**src/rtl/register_file_if.sv**
```systemverilog
// Register file access bundle: one write port and two independent read ports.
//
// Signals:
//   write_enable  - commit write_data into register write_index at the clock edge
//   write_index   - register selected for writing
//   write_data    - value to store
//   read_index_a  - register selected for read port A
//   read_data_a   - contents of register read_index_a (combinational)
//   read_index_b  - register selected for read port B
//   read_data_b   - contents of register read_index_b (combinational)
//
// Modports: master drives indices/write data; slave (the register file) returns read data.
interface register_file_if #(
    parameter int DATA_WIDTH  = 16,
    parameter int INDEX_WIDTH = 2
);
    logic                   write_enable;
    logic [INDEX_WIDTH-1:0] write_index;
    logic [DATA_WIDTH-1:0]  write_data;
    logic [INDEX_WIDTH-1:0] read_index_a;
    logic [DATA_WIDTH-1:0]  read_data_a;
    logic [INDEX_WIDTH-1:0] read_index_b;
    logic [DATA_WIDTH-1:0]  read_data_b;

    modport master (
        output write_enable, write_index, write_data, read_index_a, read_index_b,
        input  read_data_a, read_data_b
    );

    modport slave (
        input  write_enable, write_index, write_data, read_index_a, read_index_b,
        output read_data_a, read_data_b
    );
endinterface

```
**src/rtl/register_file.sv**
```systemverilog
// Register file: 2**INDEX_WIDTH registers of DATA_WIDTH bits, one synchronous write port and
// two asynchronous (combinational) read ports. Every register, including register 0, is
// writable.
//
// Ports:
//   clk   - clock; all state updates on its rising edge
//   reset - synchronous active-high clear of every register; overrides a same-cycle write
//   bus   - register_file_if.slave carrying the write port and both read ports
//
// Configuration:
//   REGISTER_FILE_WRITE_BYPASS_EN - when defined, a read of the register being written in the
//   current cycle (reset low) returns write_data combinationally. When undefined, reads
//   return stored contents only, so the new value appears after the writing edge.
module register_file #(
    parameter int DATA_WIDTH  = 16,
    parameter int INDEX_WIDTH = 2
) (
    input logic           clk,
    input logic           reset,
    register_file_if.slave bus
);
    localparam int NUM_REGS = 2 ** INDEX_WIDTH;

    logic [DATA_WIDTH-1:0] regs_q [NUM_REGS];
    logic [DATA_WIDTH-1:0] read_a;
    logic [DATA_WIDTH-1:0] read_b;

    always_ff @(posedge clk) begin
        if (reset) begin
            for (int i = 0; i < NUM_REGS; i++) begin
                regs_q[i] <= '0;
            end
        end else if (bus.write_enable) begin
            regs_q[bus.write_index] <= bus.write_data;
        end
    end

    always_comb begin
        read_a = regs_q[bus.read_index_a];
        read_b = regs_q[bus.read_index_b];
`ifdef REGISTER_FILE_WRITE_BYPASS_EN
        // Write-through: forward data that will be stored at the coming edge.
        if (!reset && bus.write_enable) begin
            if (bus.read_index_a == bus.write_index) read_a = bus.write_data;
            if (bus.read_index_b == bus.write_index) read_b = bus.write_data;
        end
`endif
    end

    assign bus.read_data_a = read_a;
    assign bus.read_data_b = read_b;
endmodule

```
**src/flat_wrapper.sv**
```systemverilog
// flat-port wrapper written by rule: the top's interface ports become plain ports
module register_file_flat 
#(
    parameter int DATA_WIDTH  = 16,
    parameter int INDEX_WIDTH = 2
)
  (clk, reset, bus_write_enable, bus_write_index, bus_write_data, bus_read_index_a, bus_read_index_b, bus_read_data_a, bus_read_data_b);
  register_file_if #(.DATA_WIDTH(DATA_WIDTH), .INDEX_WIDTH(INDEX_WIDTH)) bus_i ();
  input logic clk;
  input logic reset;
  input wire logic [$bits(bus_i.write_enable)-1:0] bus_write_enable;
  input wire logic [$bits(bus_i.write_index)-1:0] bus_write_index;
  input wire logic [$bits(bus_i.write_data)-1:0] bus_write_data;
  input wire logic [$bits(bus_i.read_index_a)-1:0] bus_read_index_a;
  input wire logic [$bits(bus_i.read_index_b)-1:0] bus_read_index_b;
  output wire logic [$bits(bus_i.read_data_a)-1:0] bus_read_data_a;
  output wire logic [$bits(bus_i.read_data_b)-1:0] bus_read_data_b;
  assign bus_i.write_enable = bus_write_enable;
  assign bus_i.write_index = bus_write_index;
  assign bus_i.write_data = bus_write_data;
  assign bus_i.read_index_a = bus_read_index_a;
  assign bus_i.read_index_b = bus_read_index_b;
  assign bus_read_data_a = bus_i.read_data_a;
  assign bus_read_data_b = bus_i.read_data_b;
  register_file #(.DATA_WIDTH(DATA_WIDTH), .INDEX_WIDTH(INDEX_WIDTH)) u_core (.clk(clk), .reset(reset), .bus(bus_i));
endmodule
```
**config.mk**
```make
export PLATFORM = asap7
export DESIGN_NAME = register_file_flat
export DESIGN_NICKNAME = d
export VERILOG_FILES = /design/src/rtl/register_file_if.sv /design/src/rtl/register_file.sv /design/src/flat_wrapper.sv
export SDC_FILE = /design/constraint.sdc
export NUM_CORES = 1
export LEC_CHECK = 0
export BUFFER_PORTS_ARGS = -buffer_cell BUFx2_ASAP7_75t_R
export CAP_MARGIN = 20
export CORE_MARGIN = 1
export CORE_UTILIZATION = 50
export CORNER = WC
export DETAILED_ROUTE_END_ITERATION = 12
export GPL_TIMING_DRIVEN = 0
export PLACE_DENSITY = 0.76
export SLEW_MARGIN = 20
export SYNTH_ARGS = -nofsm -noshare
export SYNTH_HDL_FRONTEND = slang
export SYNTH_SLANG_ARGS = --single-unit
```
**constraint.sdc**
```tcl
# times in ps, capacitances in fF
create_clock -name clk -period 250 [get_ports clk]
set_input_delay 12.5 -clock clk [delete_from_list [all_inputs] [get_ports clk]]
set_output_delay 12.5 -clock clk [all_outputs]
set_load 10 [all_outputs]
```
**asap7_excerpts/config.mk**
```make
# Excerpt of asap7/config.mk
# A value set with ?= is a default, which the design's own settings replace.
export DONT_USE_CELLS          = *x1p*_ASAP7* *xp*_ASAP7*
export DONT_USE_CELLS          += SDF* ICG*
export IO_PLACER_H             ?= M4
export IO_PLACER_V             ?= M5
export MIN_ROUTING_LAYER       ?= M2
export MIN_CLK_ROUTING_LAYER   ?= M4
export MAX_ROUTING_LAYER       ?= M7
```
**asap7_excerpts/tech.lef**
```lef
# Excerpt of asap7/lef/asap7_tech_1x_201209.lef
LAYER M1
  TYPE ROUTING ;
  DIRECTION VERTICAL ;
  PITCH 0.036 ;
  WIDTH 0.018 ;
END M1
LAYER M2
  TYPE ROUTING ;
  DIRECTION HORIZONTAL ;
  WIDTH 0.018 ;
  PITCH 0.045 0.036 ;
END M2
LAYER M3
  TYPE ROUTING ;
  DIRECTION VERTICAL ;
  PITCH 0.036 ;
  WIDTH 0.018 ;
END M3
LAYER M4
  TYPE ROUTING ;
  DIRECTION HORIZONTAL ;
  PITCH 0.048 ;
  WIDTH 0.024 ;
END M4
LAYER M5
  TYPE ROUTING ;
  DIRECTION VERTICAL ;
  PITCH 0.048 ;
  WIDTH 0.024 ;
END M5
LAYER M6
  TYPE ROUTING ;
  DIRECTION HORIZONTAL ;
  PITCH 0.064 ;
  WIDTH 0.032 ;
END M6
LAYER M7
  TYPE ROUTING ;
  DIRECTION VERTICAL ;
  PITCH 0.064 ;
  WIDTH 0.032 ;
  TYPE ROUTING ;
  DIRECTION VERTICAL ;
END M7
# Excerpt of asap7/lef/asap7sc7p5t_28_R_1x_220121a.lef
SITE asap7sc7p5t
  CLASS CORE ;
  SIZE 0.054 BY 0.270 ;
END asap7sc7p5t
```
**asap7_excerpts/setRC.tcl**
```tcl
# Excerpt of asap7/setRC.tcl
# Resistance in kohm and capacitance in fF, per um of wire. Final timing uses extracted values instead.
set_layer_rc -layer M2 -resistance 4.62311E-02 -capacitance 1.84542E-01
set_layer_rc -layer M3 -resistance 3.63251E-02 -capacitance 1.53955E-01
set_layer_rc -layer M4 -resistance 2.03083E-02 -capacitance 1.89434E-01
set_layer_rc -layer M5 -resistance 1.93005E-02 -capacitance 1.71593E-01
set_layer_rc -layer M6 -resistance 1.18619E-02 -capacitance 1.76146E-01
set_layer_rc -layer M7 -resistance 1.25311E-02 -capacitance 1.47030E-01
set_wire_rc -signal -resistance 3.23151E-02 -capacitance 1.73323E-01
set_wire_rc -clock -resistance 5.13971E-02 -capacitance 1.44549E-01
```
**asap7_excerpts/cells.lib**
```liberty
/* An excerpt, not the whole library; the values are those that the flow read. It holds, for a
   selection of cell families, the type with the most instances after synthesis (run 1). Some cells
   of the worst setup path after layout (run 1) are included. Delay tables are given for some arcs
   of that path. Where several tables fit an arc's edges, the slowest sets its delay; tables that
   set no delay on this path are left out. Further tables are examples, with their first few index
   points only. Units and nominal conditions, the same in each file, are given once. Everything else
   is left out. */
/* asap7/lib/NLDM/asap7sc7p5t_AO_RVT_SS_nldm_211120.lib.gz */
library (asap7sc7p5t_AO_RVT_SS_nldm_211120) {
  delay_model : table_lookup;
  capacitive_load_unit (1,ff);
  leakage_power_unit : "1pW";
  time_unit : "1ps";
  voltage_unit : "1V";
  nom_temperature : 100;
  nom_voltage : 0.63;
  operating_conditions (PVT_0P63V_100C) {
    process : 1;
    temperature : 100;
    voltage : 0.63;
  }
  lu_table_template (delay_template_7x7_x1) {
    variable_1 : input_net_transition;
    variable_2 : total_output_net_capacitance;
  }
  cell (AO21x1_ASAP7_75t_R) {
    area : 0.08748;
    leakage_power () {
      value : 1595.57;
    }
    pin (Y) {
      direction : output;
      function : "(A1 * A2) + (B)";
    }
    pin (A1) {
      direction : input;
      capacitance : 0.514506;
    }
    pin (A2) {
      direction : input;
      capacitance : 0.528252;
    }
    pin (B) {
      direction : input;
      capacitance : 0.529141;
    }
  }
  cell (AO21x2_ASAP7_75t_R) {
    area : 0.10206;
    pin (Y) {
      direction : output;
      function : "(A1 * A2) + (B)";
      timing () {
        related_pin : "B";
        timing_sense : positive_unate;
        timing_type : combinational;
        when : "(!A1 * A2)";
        cell_fall (delay_template_7x7_x1) {
          index_1 ("5, 10, 20, 40, 80, 160, 320");
          index_2 ("1.44, 2.88, 5.76, 11.52, 23.04, 46.08, 92.16");
          values ( \
            "38.4399, 43.774, 52.4978, 67.6541, 96.1192, 152.075, 263.587", \
            "39.7375, 45.0613, 53.7826, 68.9471, 97.401, 153.363, 264.876", \
            "42.0918, 47.4237, 56.1538, 71.3187, 99.7846, 155.75, 267.265", \
            "47.041, 52.3515, 61.021, 76.1931, 104.68, 160.657, 272.171", \
            "55.139, 60.6641, 69.5806, 84.8818, 113.386, 169.338, 280.856", \
            "67.0131, 72.8792, 82.3172, 97.9079, 126.645, 182.825, 294.26", \
            "83.2722, 89.7099, 99.6543, 115.884, 145.045, 201.709, 312.868" \
          );
        }
      }
    }
    pin (A1) {
      direction : input;
      capacitance : 0.514953;
    }
    pin (A2) {
      direction : input;
      capacitance : 0.529686;
    }
    pin (B) {
      direction : input;
      capacitance : 0.530288;
    }
  }
}
/* asap7/lib/NLDM/asap7sc7p5t_OA_RVT_SS_nldm_211120.lib.gz */
library (asap7sc7p5t_OA_RVT_SS_nldm_211120) {
  lu_table_template (delay_template_7x7_x1) {
    variable_1 : input_net_transition;
    variable_2 : total_output_net_capacitance;
  }
  cell (OA211x2_ASAP7_75t_R) {
    area : 0.11664;
    pin (Y) {
      direction : output;
      function : "(A1 * B * C) + (A2 * B * C)";
      timing () {
        related_pin : "B";
        timing_sense : positive_unate;
        timing_type : combinational;
        when : "(A1 * A2 * C)";
        cell_fall (delay_template_7x7_x1) {
          index_1 ("5, 10, 20, 40, 80, 160, 320");
          index_2 ("1.44, 2.88, 5.76, 11.52, 23.04, 46.08, 92.16");
          values ( \
            "52.6754, 58.8834, 68.6641, 84.8274, 114.046, 170.411, 282.341", \
            "54.3689, 60.5942, 70.3764, 86.6268, 115.854, 172.225, 284.156", \
            "57.5715, 63.7942, 73.5612, 89.8033, 119.07, 175.448, 287.356", \
            "64.5959, 70.8144, 80.6286, 96.8584, 126.142, 182.533, 294.458", \
            "79.7972, 85.8514, 95.6142, 111.83, 141.093, 197.478, 309.389", \
            "105.545, 112.206, 122.343, 138.857, 168.102, 224.511, 336.308", \
            "141.372, 148.87, 160.256, 177.742, 207.79, 264.297, 376.009" \
          );
        }
      }
    }
    pin (A1) {
      direction : input;
      capacitance : 0.452518;
    }
    pin (A2) {
      direction : input;
      capacitance : 0.481403;
    }
    pin (B) {
      direction : input;
      capacitance : 0.364942;
    }
    pin (C) {
      direction : input;
      capacitance : 0.375156;
    }
  }
}
/* asap7/lib/NLDM/asap7sc7p5t_SEQ_RVT_SS_nldm_220123.lib */
library (asap7sc7p5t_SEQ_RVT_SS_nldm_220123) {
  power_lut_template (passive_power_template_7x1) {
    variable_1 : input_transition_time;
  }
  cell (DFFHQNx1_ASAP7_75t_R) {
    area : 0.2916;
    leakage_power () {
      value : 3148.24;
    }
    pin (QN) {
      direction : output;
      function : "IQN";
    }
    pin (CLK) {
      direction : input;
      capacitance : 0.446638;
      internal_power () {
        when : "(!D * !QN)";
        fall_power (passive_power_template_7x1) {
          index_1 ("5, 10");
          values ( \
            "0.451302, 0.449199" \
          );
        }
      }
    }
    pin (D) {
      direction : input;
      capacitance : 0.524726;
    }
    ff (IQN,IQNN) {
      clocked_on : "CLK";
      next_state : "!D";
    }
  }
}
/* asap7/lib/NLDM/asap7sc7p5t_SIMPLE_RVT_SS_nldm_211120.lib.gz */
library (asap7sc7p5t_SIMPLE_RVT_SS_nldm_211120) {
  cell (NOR2x1_ASAP7_75t_R) {
    area : 0.08748;
    leakage_power () {
      value : 1352.53;
    }
    pin (Y) {
      direction : output;
      function : "(!A * !B)";
    }
    pin (A) {
      direction : input;
      capacitance : 0.940205;
    }
    pin (B) {
      direction : input;
      capacitance : 0.955654;
    }
  }
}
```
-- Cells and area after synthesis (run 1), for the excerpt's cell types
- instances and area (library cell ; number ; total area (um^2)):
    AO21x1 ; 84 ; 7.348
    DFFHQNx1 ; 64 ; 18.662
    NOR2x1 ; 64 ; 5.599
    OA211x2 ; 32 ; 3.732
    AO21x2 ; 12 ; 1.225
    types not in the excerpt (19) ; 269 ; 23.911
    all cells ; 525 ; 60.478

-- Cell delays on the worst setup path of the routed design (run 1)
With extracted wires. A load is pins plus wire; the timer also models wire resistance, so a delay can differ from the table's value at that load.
- path kind: flip-flop to output port
- launch clock arrival: 89.1 ps
- arc by arc (library cell ; arc ; edge in and out ; wire delay to the input (ps) ; input transition (ps) ; load (fF) ; arc delay (ps) ; arrival at the output (ps)):
    DFFHQNx1 ; CLK -> QN ; rise -> rise ; 0.0 ; 30.0 ; 3.59 ; 103.0 ; 192.1
    NAND2x1 ; B -> Y ; rise -> fall ; 0.5 ; 69.8 ; 0.62 ; 20.4 ; 212.9
    OA211x2 ; B -> Y ; fall -> fall ; 0.1 ; 22.9 ; 0.63 ; 55.1 ; 268.1
    AO21x2 ; B -> Y ; fall -> fall ; 0.0 ; 20.1 ; 1.52 ; 42.4 ; 310.5
    BUFx6f ; A -> Y ; fall -> fall ; 0.2 ; 18.6 ; 10.15 ; 35.6 ; 346.2
- arrival time: 347.0 ps
- data required time: 237.5 ps
- slack: -109.5 ps

==> results of run 1 <==
## metrics by stage
stage	power, mW	hold slack [ps]	setup TNS (ps)	cells	utilization, %
2_1_floorplan	0.379	39.5	0	525	-
5_1_grt	0.590	0.0685	-3528	718	62.6
3_3_place_gp	0.408	74.4	-1853	659	56.6
6_report	0.577	2.24	-3185	718	62.6
3_5_place_dp	0.409	74.5	-1979	659	56.6
4_1_cts	0.575	0.757	-3169	712	62.2
## tightest hold or removal path, cell delays in order
cell and delay [ps]:
BUFx2 24, BUFx6f 30, OR5x1 33, OAI21x1 11
## power breakdown
group / leakage [nW] / switching [mW] / internal, mW
clock: 23.8 / 0.0756 / 0.0782
combinational: 894 / 0.0941 / 0.0697
sequential: 166 / 0.00797 / 0.250
## layout by cell type, fill, tap and decap left out, types with 2 or more instances in the layout
master and instances:
BUFx2 100, OA211x2 32, BUFx6f 37, OR5x1 16
AND3x1 17, NOR2x1 64, OR2x2 33, BUFx12f 2
AO21x2 28, OAI21x1 32, AND5x1 16, AO21x1 68
BUFx4f 4, NAND2x1 32, BUFx3 9, BUFx4 9
DFFHQNx1 64, INVx1 52, OR4x1 16
## layout make-up
class                      instances  area, µm²
timing repair buffer              99       9.58
buffer                            49       4.55
tap                               80       2.33
sequential                        64       18.7
multi-input combinational        358       35.0
fill                             609       44.3
inverter                          54       2.49
clock buffer                      14       1.46
## cell families (layout without fill, tap and decap cells)
family | after synthesis | after routing
AO/OA/AOI/OAI | 160 | 160
buffers and inverters | 103 | 216
flip-flops | 64 | 64
AND/OR/NAND/NOR | 198 | 198
## worst max path at each step
stage | depth (start not counted) | startpoint | slack [ps] | to
final | 4 | u_core.regs_q[1][6]$_SDFFCE_PN0P_ | -110 | bus_read_data_b[6]
after global routing | 4 | u_core.regs_q[1][14]$_SDFFCE_PN0P_ | -117 | bus_read_data_b[14]
after CTS | 4 | u_core.regs_q[1][6]$_SDFFCE_PN0P_ | -106 | bus_read_data_b[6]
after detailed placement | 6 | bus_read_index_b[1] | -66 | bus_read_data_b[11]
after global placement | 6 | bus_read_index_b[1] | -64 | bus_read_data_b[11]
after floorplan | 5 | bus_read_index_a[1] | 2 | bus_read_data_a[13]
## synth_stat cells
master	n
OR4x1	16
OA211x2	32
BUFx2	32
NAND2x2	1
AND3x4	1
OR5x1	16
OR2x2	33
DFFHQNx1	64
NOR2x2	1
AO21x1	84
NOR2x1	64
INVx1	52
AND5x1	16
BUFx12f	2
NAND2x1	32
AND3x1	17
INVx3	1
OAI21x1	32
OR3x2	1
BUFx3	7
INVx8	1
BUFx4f	3
AO21x2	12
BUFx6f	5
## repair_timing
item,CTS,global route
pin swaps,18,10
endpoints found under the setup margin,32,32
endpoints found under the hold margin,64,1
hold buffers,16,1
cloned,0,0
setup buffers,23,5
resized for setup,96,0
## metal layers
metal | up-vias | wire length (µm) | share of wire (%) | track usage [%]
M2 | 2604 | 591 | 40 | 25.7
M4 | 45 | 148 | 10 | 2.70
M3 | 392 | 677 | 46 | 20.6
M1 | 2032 | - | - | -
M5 | 0 | 45 | 3.1 | 3.19
M7 | - | 0 | 0 | 0
M6 | 0 | 0 | 0 | 0
==> reports/results.tsv, run 1 <==
metric	value	unit
via count	5073	
PwrDens	7790	nW/µm²
status	finished, violations left	
largest family of logic cells by synthesized area	simple AND/OR/NAND/NOR gates	
Largest Register	u_core.regs_q	
Max-Cap Viols	0	
CP cell instances	NAND2x1 > OA211x2 > AO21x2 > BUFx6f	
Worst-path clk slew	30	ps
post-synthesis sequential area ratio	30.9	%
Critical R2R Launch	u_core.regs_q[2][13]$_SDFFCE_PN0P_	
CP Data Required Time	238	ps
DRT Pass-1 Iters	4	
CP Class	reg -> out	
post-route cell area	74.1	µm²
crit path launch type	flop	
vias in the first global route	4590	
post-synthesis xor/xnor area fraction	0	%
crit path max fanout	3	
Max Clock Freq	2.78	GHz
CTS buffer count	9	
final wirelength	1460	µm
Slowest-stage cell, CP	DFFHQNx1	
Hold Crit Start	bus_write_index[1]	
adder-cell share of the synthesized area	0	%
die area	169	µm²
final worst-path cycle share	144	%
Largest regs	u_core.regs_q (64)	
Mapped Avg Cell Area	0.115	µm²
nets	660	
first-pass GRT wire length	2280	µm
total global-route track usage	10.7	%
relative slew slack	69.1	%
Setup WS post-layout	-110	ps
Initial Util	51.1	%
failing checks	negative setup slack	
largest net degree at the start of global routing	11	
CP arrival	347	ps
Synth top area share	30.9	%
Reg-to-Reg End	u_core.regs_q[2][13]$_SDFFCE_PN0P_	
cell area after synthesis	60.5	µm²
fin. max-slew vios	0	
Rows	40	
final hold violations	0	
chip width	13.0	µm
hold depth	4	
WL per Instance	2.04	µm
CTS tree	built	
clk root buf	BUFx4	
Max Root-Sink Buffers	2	
post-synthesis register bit count	64	
Synth area leaders	DFFHQNx1 31%, AO21x1 12%, NOR2x1 9.3%	
initial detailed-routing violation count	146	
I/O pins	57	
CP top delay family	flip-flops	
Vias/cell	7.07	
clock latency on the worst-skew pair	88	ps
simple-gate share of the synthesized area	31.0	%
Setup WS pre-CTS	-66.2	ps
Hold Path End	u_core.regs_q[0][11]$_SDFFCE_PN0P_	
synth warn	1	
Unique masters post-synth	24	
total grt overflow	0	
fraction of layout cells with a size suffix above 1	40.9	%
VDD IR-drop max	3.61	mV
Compound-Gate Fraction of Synth Area	26.5	%
# port buffers	54	
CP Capture Type	output port	
CTS Sinks	64	
RSZ-0062 raised after global routing	yes	
actual slew at the worst max-slew pin	98.8	ps
worst setup skew after layout	0	ps
Core ar.	118	µm²
number of flip-flops in the largest register	64	
DPL Wire Length	1130	µm
Hold Path Class	in -> reg	
antenna-violating nets left	0	
register-to-register setup slack	7	ps
minimum clock period	360	ps
Area Overhead vs Synth	22.5	%
dpl cell area	67.0	µm²
chip height	13.0	µm
slowest stage delay, CP	103	ps
Static Leak	1080	nW
Syn Inst Count	525	
Setup Viol. Count Final	32	
ANT cells	0	
FF-to-FF path depth	4	
Final Wtd Congestion	0.564	
WP buf/inv	1	
DRC viols	0	
Mapped Nets	550	
htree depth	3	
cell taking the most area after synthesis	DFFHQNx1	
Power figures use the tool's default switching activity.
==> inputs of run 2 (changes only) <==
ABC_AREA = 1   (was default)
CORE_UTILIZATION = 49   (was 50)
PLACE_DENSITY = 0.75   (was 0.76)
==> run 2 against run 1 <==
  * The run still ends with negative setup slack unresolved
  * Via count down 16%
  * Critical path depth is the same
  * Combinational power increased by 18%
  * Sequential power about the same
  * Synthesized cell count is 21% lower
  * Sequential cell count unchanged
  * First-iteration DRC count fell by 57%
  * Synthesized area is 9.3% lower
  * Largest cell class unchanged
  * Largest power group unchanged
==> reports/results.tsv, run 2 <==
metric	value	unit	change
status	finished, violations left		unchanged
failing checks	negative setup slack		unchanged
CTS Sinks	64		unchanged
CP Capture Type	output port		unchanged
die area	158	µm²	was 169 µm²
chip height	12.6	µm	was 13.0 µm
I/O pins	57		unchanged
CP dominant cell by count	OA21x2		
async set or reset register ratio after synthesis	0	%	unchanged
worst setup skew after layout	0	ps	unchanged
minimum clock period	343	ps	was 360 ps
clock latency on the worst-skew pair	94	ps	was 88 ps
ANT cells	0		unchanged
most frequent cells in the layout	128 x OA21x2, 124 x BUFx2, 64 x DFFHQNx1, 41 x BUFx6f, 38 x INVx1		was 100 x BUFx2, 68 x AO21x1, 64 x NOR2x1, 64 x DFFHQNx1, 52 x INVx1
largest net degree at the start of global routing	11		unchanged
Rows	38		was 40
cell area after synthesis	54.8	µm²	was 60.5 µm²
Hold Path Class	in -> reg		unchanged
CP Data Required Time	238	ps	about the same
slowest stage delay, CP	96	ps	was 103 ps
antenna-violating nets left	0		unchanged
number of flip-flops in the largest register	64		unchanged
Synth top area share	34.0	%	was 30.9%
RSZ-0062 raised after global routing	yes		unchanged
htree depth	3		unchanged
Initial Util	50.8	%	was 51.1%
wl on M2	469	µm	was 591 µm
final hold violations	0		unchanged
initial detailed-routing violation count	63		was 146
Max-Cap Viols	0		unchanged
M3 routed WL	602	µm	was 677 µm
via count	4284		was 5073
Mapped Nets	440		was 550
vias in the first global route	4064		was 4590
Mapped Avg Cell Area	0.132	µm²	was 0.115 µm²
Setup Viol. Count Final	32		unchanged
Synth area leaders	DFFHQNx1 34%, OA21x2 24%, OAI22x1 8.5%		was DFFHQNx1 31%, AO21x1 12%, NOR2x1 9.3%
chip width	12.6	µm	was 13.0 µm
final worst-path cycle share	137	%	was 144%
cell taking the most area after synthesis	DFFHQNx1		unchanged
total grt overflow	0		unchanged
fin. max-slew vios	0		unchanged
synth warn	1		unchanged
WL per Instance	1.97	µm	was 2.04 µm
commonest non-fill, non-tap cell in the layout	OA21x2		was BUFx2
most numerous cell in the Yosys netlist	OA21x2		was AO21x1
Slowest-stage cell, CP	DFFHQNx1		unchanged
fraction of layout cells with a size suffix above 1	55.8	%	was 40.9%
CP top delay family	flip-flops		unchanged
final wirelength	1260	µm	was 1460 µm
relative slew slack	64.5	%	was 69.1%
CP arrival	331	ps	was 347 ps
Synth Flop Type	DFFHQNx1		unchanged
CTS buffer count	9		unchanged
WL M4	135	µm	was 148 µm
VDD IR-drop max	3.77	mV	was 3.61 mV
Final Wtd Congestion	0.567		was 0.564
worst-case hold slack	5.10	ps	was 2.24 ps
post-synthesis register bit count	64		unchanged
WP buf/inv	1		unchanged
actual slew at the worst max-slew pin	114	ps	was 98.8 ps
DRT Pass-1 Iters	3		was 4
Setup WS post-layout	-93.3	ps	was -110 ps
first-pass GRT wire length	2000	µm	was 2280 µm
post-route cell area	70.5	µm²	was 74.1 µm²
synth cell count leaders	128 x OA21x2, 64 x DFFHQNx1, 38 x INVx1		was 84 x AO21x1, 64 x DFFHQNx1, 64 x NOR2x1
Max Clock Freq	2.91	GHz	was 2.78 GHz
total global-route track usage	9.79	%	was 10.7%
Vias/cell	6.73		was 7.07
Largest regs	u_core.regs_q (64)		unchanged
dpl cell area	61.0	µm²	was 67.0 µm²
CP cell instances	OA21x2 > OA21x2 > NOR2x1 > BUFx6f		was NAND2x1 > OA211x2 > AO21x2 > BUFx6f
Core ar.	108	µm²	was 118 µm²
# port buffers	54		unchanged
Area Overhead vs Synth	28.6	%	was 22.5%
Setup WS pre-CTS	-87.8	ps	was -66.2 ps
Unique masters post-synth	20		was 24
dpl cells	545		was 659
post-synthesis sequential area ratio	34.0	%	was 30.9%
Worst-path clk slew	53	ps	was 30 ps
Static Leak	890	nW	was 1080 nW
nets	581		was 660
clk root buf	BUFx2		was BUFx4
crit path max fanout	3		unchanged
Max Root-Sink Buffers	2		unchanged
crit path launch type	flop		unchanged
Largest Register	u_core.regs_q		unchanged
post-route insts no fill	637		was 718
DPL Wire Length	916	µm	was 1130 µm
Syn Inst Count	415		was 525
CP Class	reg -> out		unchanged
PwrDens	8780	nW/µm²	was 7790 nW/µm²
post-layout util	65.3	%	was 62.6%
CTS tree	built		unchanged
DRC viols	0		unchanged
## run 2: changes by cell type after synthesis, sizes merged, moves of 31 or more
cell,delta
NOR2,-31
AO21,-95
OR2,-33
OA211,-32
OA21,+128
OAI22,+32
## run 2: cell families (layout without fill, tap and decap cells)
kind of cell,after synthesis,in the layout,synth area share (%)
and+or+nand+nor,85,85,16.6
DFF,64,64,34.0
AOI/OAI and AO/OA,196,196,40.4
buffers and inverters,70,216,8.96
## run 2: where the power goes
part,total [mW],internal [mW],switching (mW)
Sequential,0.258,0.251,0.00776
Combinational,0.194,0.0854,0.108
Clock,0.166,0.0825,0.0838
## run 2: tightest hold or removal path, cell delays in order
cell and delay (ps):
BUFx2 24, AND2x2 29, BUFx6f 30, NAND3x1 19, OAI21x1 12
## run 2: worst paths after layout
check                                                   startpoint                            endpoint  slack [ps]  depth (start not counted)
worst max-delay path             u_core.regs_q[0][1]$_SDFFCE_PN0P_                  bus_read_data_b[1]         -93                          4
worst min-delay path                            bus_write_index[1]   u_core.regs_q[2][3]$_SDFFCE_PN0P_           5                          5
worst max register to register   u_core.regs_q[2][4]$_SDFFCE_PN0P_   u_core.regs_q[2][4]$_SDFFCE_PN0P_          50                          3
worst min register to register  u_core.regs_q[1][11]$_SDFFCE_PN0P_  u_core.regs_q[1][11]$_SDFFCE_PN0P_          80                          1
## run 2: metal layers
layer | vias to the layer above | GRT usage, % | share of wire [%]
M6 | 0 | 0 | 0
M7 | - | 0 | 0
M2 | 2259 | 22.5 | 37
M5 | 0 | 3.82 | 4.0
M3 | 267 | 19.0 | 48
M4 | 52 | 2.56 | 11
M1 | 1706 | - | -
## run 2: cell type report
cell class | count | area [µm²]
Buffer | 31 | 3.19
Clock buffer | 16 | 1.65
Fill cell | 550 | 37.5
Inverter | 39 | 1.72
Multi-Input combinational cell | 281 | 31.3
Sequential cell | 64 | 18.7
Tap cell | 76 | 2.22
Timing Repair Buffer | 130 | 11.8
## run 2: metrics by stage
step	power (mW)	TNS, ps
5_1_grt	0.635	-3148
2_1_floorplan	0.402	0
3_3_place_gp	0.433	-3071
4_1_cts	0.619	-2702
3_5_place_dp	0.434	-3179
6_report	0.619	-2642
## run 2: what timing repair did
action,in CTS,in global routing
gates resized for setup,96,0
setup endpoints to repair,32,32
endpoints found under the hold margin,64,1
setup buffers,31,2
pin swaps,24,22
hold buffers,42,1
==> inputs of run 3 (changes only) <==
ABC_AREA = default   (was 1)
CORE_MARGIN = 1.5   (was 1)
==> run 3 against run 2 <==
  * The run still ends with negative setup slack unresolved
  * Count of clock-buffer cells in the layout is 2 lower
  * Fmax shrank 5.6%
  * Routed wire length grew 19%
  * First-iteration DRC count up 32%
  * Global-route usage decreased by 0.55 points
  * Clock skew is the same
  * Worst setup slack got worse by 20 ps
  * Clock power about the same
  * Combinational power shrank 15%
  * Largest power group unchanged
==> reports/results.tsv, run 3 (synthesized netlist as in run 1, its figures left out) <==
metric	value	unit	change
via count	5074		was 4284
htree depth	3		unchanged
relative slew slack	69.6	%	was 64.5%
Worst-path clk slew	32	ps	was 53 ps
worst setup skew after layout	0	ps	unchanged
I/O pins	57		unchanged
wl on M2	583	µm	was 469 µm
register-to-register setup slack	30	ps	was 50 ps
M3 routed WL	699	µm	was 602 µm
CP cell instances	NAND2x1 > OA211x2 > AO21x2 > BUFx6f		was OA21x2 > OA21x2 > NOR2x1 > BUFx6f
Final Wtd Congestion	0.574		was 0.567
total negative slack	-3238	ps	was -2642 ps
CP Capture Type	output port		unchanged
fin. max-slew vios	0		unchanged
final wirelength	1500	µm	was 1260 µm
CTS Sinks	64		unchanged
CP Data Required Time	238	ps	about the same
clock latency on the worst-skew pair	89	ps	was 94 ps
Slowest-stage cell, CP	DFFHQNx1		unchanged
Core ar.	120	µm²	was 108 µm²
most frequent cells in the layout	97 x BUFx2, 68 x AO21x1, 64 x NOR2x1, 64 x DFFHQNx1, 52 x INVx1		was 128 x OA21x2, 124 x BUFx2, 64 x DFFHQNx1, 41 x BUFx6f, 38 x INVx1
chip height	14.1	µm	was 12.6 µm
total grt overflow	0		unchanged
Largest regs	u_core.regs_q (64)		unchanged
largest net degree at the start of global routing	11		unchanged
Setup WS post-layout	-114	ps	was -93.3 ps
WL M4	174	µm	was 135 µm
actual slew at the worst max-slew pin	97.1	ps	was 114 ps
fraction of layout cells with a size suffix above 1	40.8	%	was 55.8%
DPL Wire Length	1180	µm	was 916 µm
WP buf/inv	1		unchanged
DRT Pass-1 Iters	4		was 3
antenna-violating nets left	0		unchanged
Max Clock Freq	2.75	GHz	was 2.91 GHz
CP arrival	351	ps	was 331 ps
PwrDens	7910	nW/µm²	was 8780 nW/µm²
CTS buffer count	9		unchanged
Area Overhead vs Synth	22.4	%	was 28.6%
worst-case hold slack	2.84	ps	was 5.10 ps
nets	657		was 581
Setup Viol. Count Final	32		unchanged
Hold Path Class	in -> reg		unchanged
crit path max fanout	3		unchanged
VDD IR-drop max	3.65	mV	was 3.77 mV
Largest Register	u_core.regs_q		unchanged
die area	199	µm²	was 158 µm²
clk root buf	BUFx4		was BUFx2
CP Class	reg -> out		unchanged
total global-route track usage	9.24	%	was 9.79%
minimum clock period	364	ps	was 343 ps
# port buffers	54		unchanged
failing checks	negative setup slack		unchanged
crit path launch type	flop		unchanged
ANT cells	0		unchanged
commonest non-fill, non-tap cell in the layout	BUFx2		was OA21x2
slowest stage delay, CP	107	ps	was 96 ps
WL per Instance	2.09	µm	was 1.97 µm
status	finished, violations left		unchanged
fillers	652		was 550
Static Leak	1080	nW	was 890 nW
number of flip-flops in the largest register	64		unchanged
final worst-path cycle share	145	%	was 137%
CP top delay family	flip-flops		unchanged
initial detailed-routing violation count	83		was 63
first-pass GRT wire length	2350	µm	was 2000 µm
final hold violations	0		unchanged
vias in the first global route	4773		was 4064
CTS tree	built		unchanged
Max Root-Sink Buffers	2		unchanged
RSZ-0062 raised after global routing	yes		unchanged
DRC viols	0		unchanged
total power	585	µW	was 619 µW
chip width	14.1	µm	was 12.6 µm
Max-Cap Viols	0		unchanged
Rows	40		was 38
Initial Util	50.6	%	was 50.8%
Vias/cell	7.08		was 6.73
## run 3: cell types whose count changed in the layout (fill, tap and decap cells not counted), moves of 28 or more
cell	change
AO21x1	+67
OAI22x1	-32
AO21x2	+28
OR2x2	+33
NOR2x1	+32
OA211x2	+32
OA21x2	-128
## run 3: timing repair
action | 4_1_cts | 5_1_grt
hold endpoints to repair | 64 | 0
resized for setup | 96 | 0
pin swaps | 28 | 9
setup buffers | 21 | 0
hold buffers | 21 | 0
endpoints found under the setup margin | 32 | 32
## run 3: worst reg2reg max path, delay by kind of cell, from the launching register on
family	cells	stage delay (ps)
simple gates	1	18
buf+inv	1	47
flops	1	108
compound gates	1	33
## run 3: layout make-up
| class | count | area (µm²) | share of cell area (%) |
|---|---|---|---|
| clock inverter | 2 | 0.146 | 0.197 |
| tap | 80 | 2.33 | 3.15 |
| buffer | 49 | 4.55 | 6.15 |
| timing repair buffer | 96 | 9.36 | 12.6 |
| clock buffer | 14 | 1.46 | 1.97 |
| multi-input combinational | 358 | 35.0 | 47.3 |
| sequential | 64 | 18.7 | 25.2 |
| inverter | 54 | 2.49 | 3.37 |
## run 3: final timing paths
kind	to	startpoint	cells after the start
worst max-delay path	bus_read_data_b[2]	u_core.regs_q[1][2]$_SDFFCE_PN0P_	4
worst max register to register	u_core.regs_q[1][2]$_SDFFCE_PN0P_	u_core.regs_q[1][2]$_SDFFCE_PN0P_	3
worst min-delay path	u_core.regs_q[3][13]$_DFFE_PP_	bus_write_data[13]	4
worst min register to register	u_core.regs_q[0][4]$_SDFFCE_PN0P_	u_core.regs_q[0][4]$_SDFFCE_PN0P_	2
## run 3: through the flow
stage	setup WS (ps)	std cells	area [µm²]	utilization (%)
6_report	-114	717	74.0	61.9
5_1_grt	-122	717	74.0	61.9
4_1_cts	-114	717	74.0	61.9
3_5_place_dp	-68.4	659	67.0	56.0
3_3_place_gp	-66.8	659	67.0	56.0
2_1_floorplan	2.10	525	60.7	-
## run 3: power breakdown
part | leakage, nW | internal [mW] | total [mW] | switching, mW
registers | 166 | 0.250 | 0.258 | 0.00796
logic | 888 | 0.0696 | 0.165 | 0.0943
clock network | 25.9 | 0.0808 | 0.163 | 0.0818
## run 3: layer usage
layer | share of wire [%] | track usage [%]
M2 | 39 | 21.1
M3 | 47 | 18.3
M4 | 12 | 2.85
M5 | 2.7 | 2.67
M6 | 0 | 0
M7 | 0 | 0
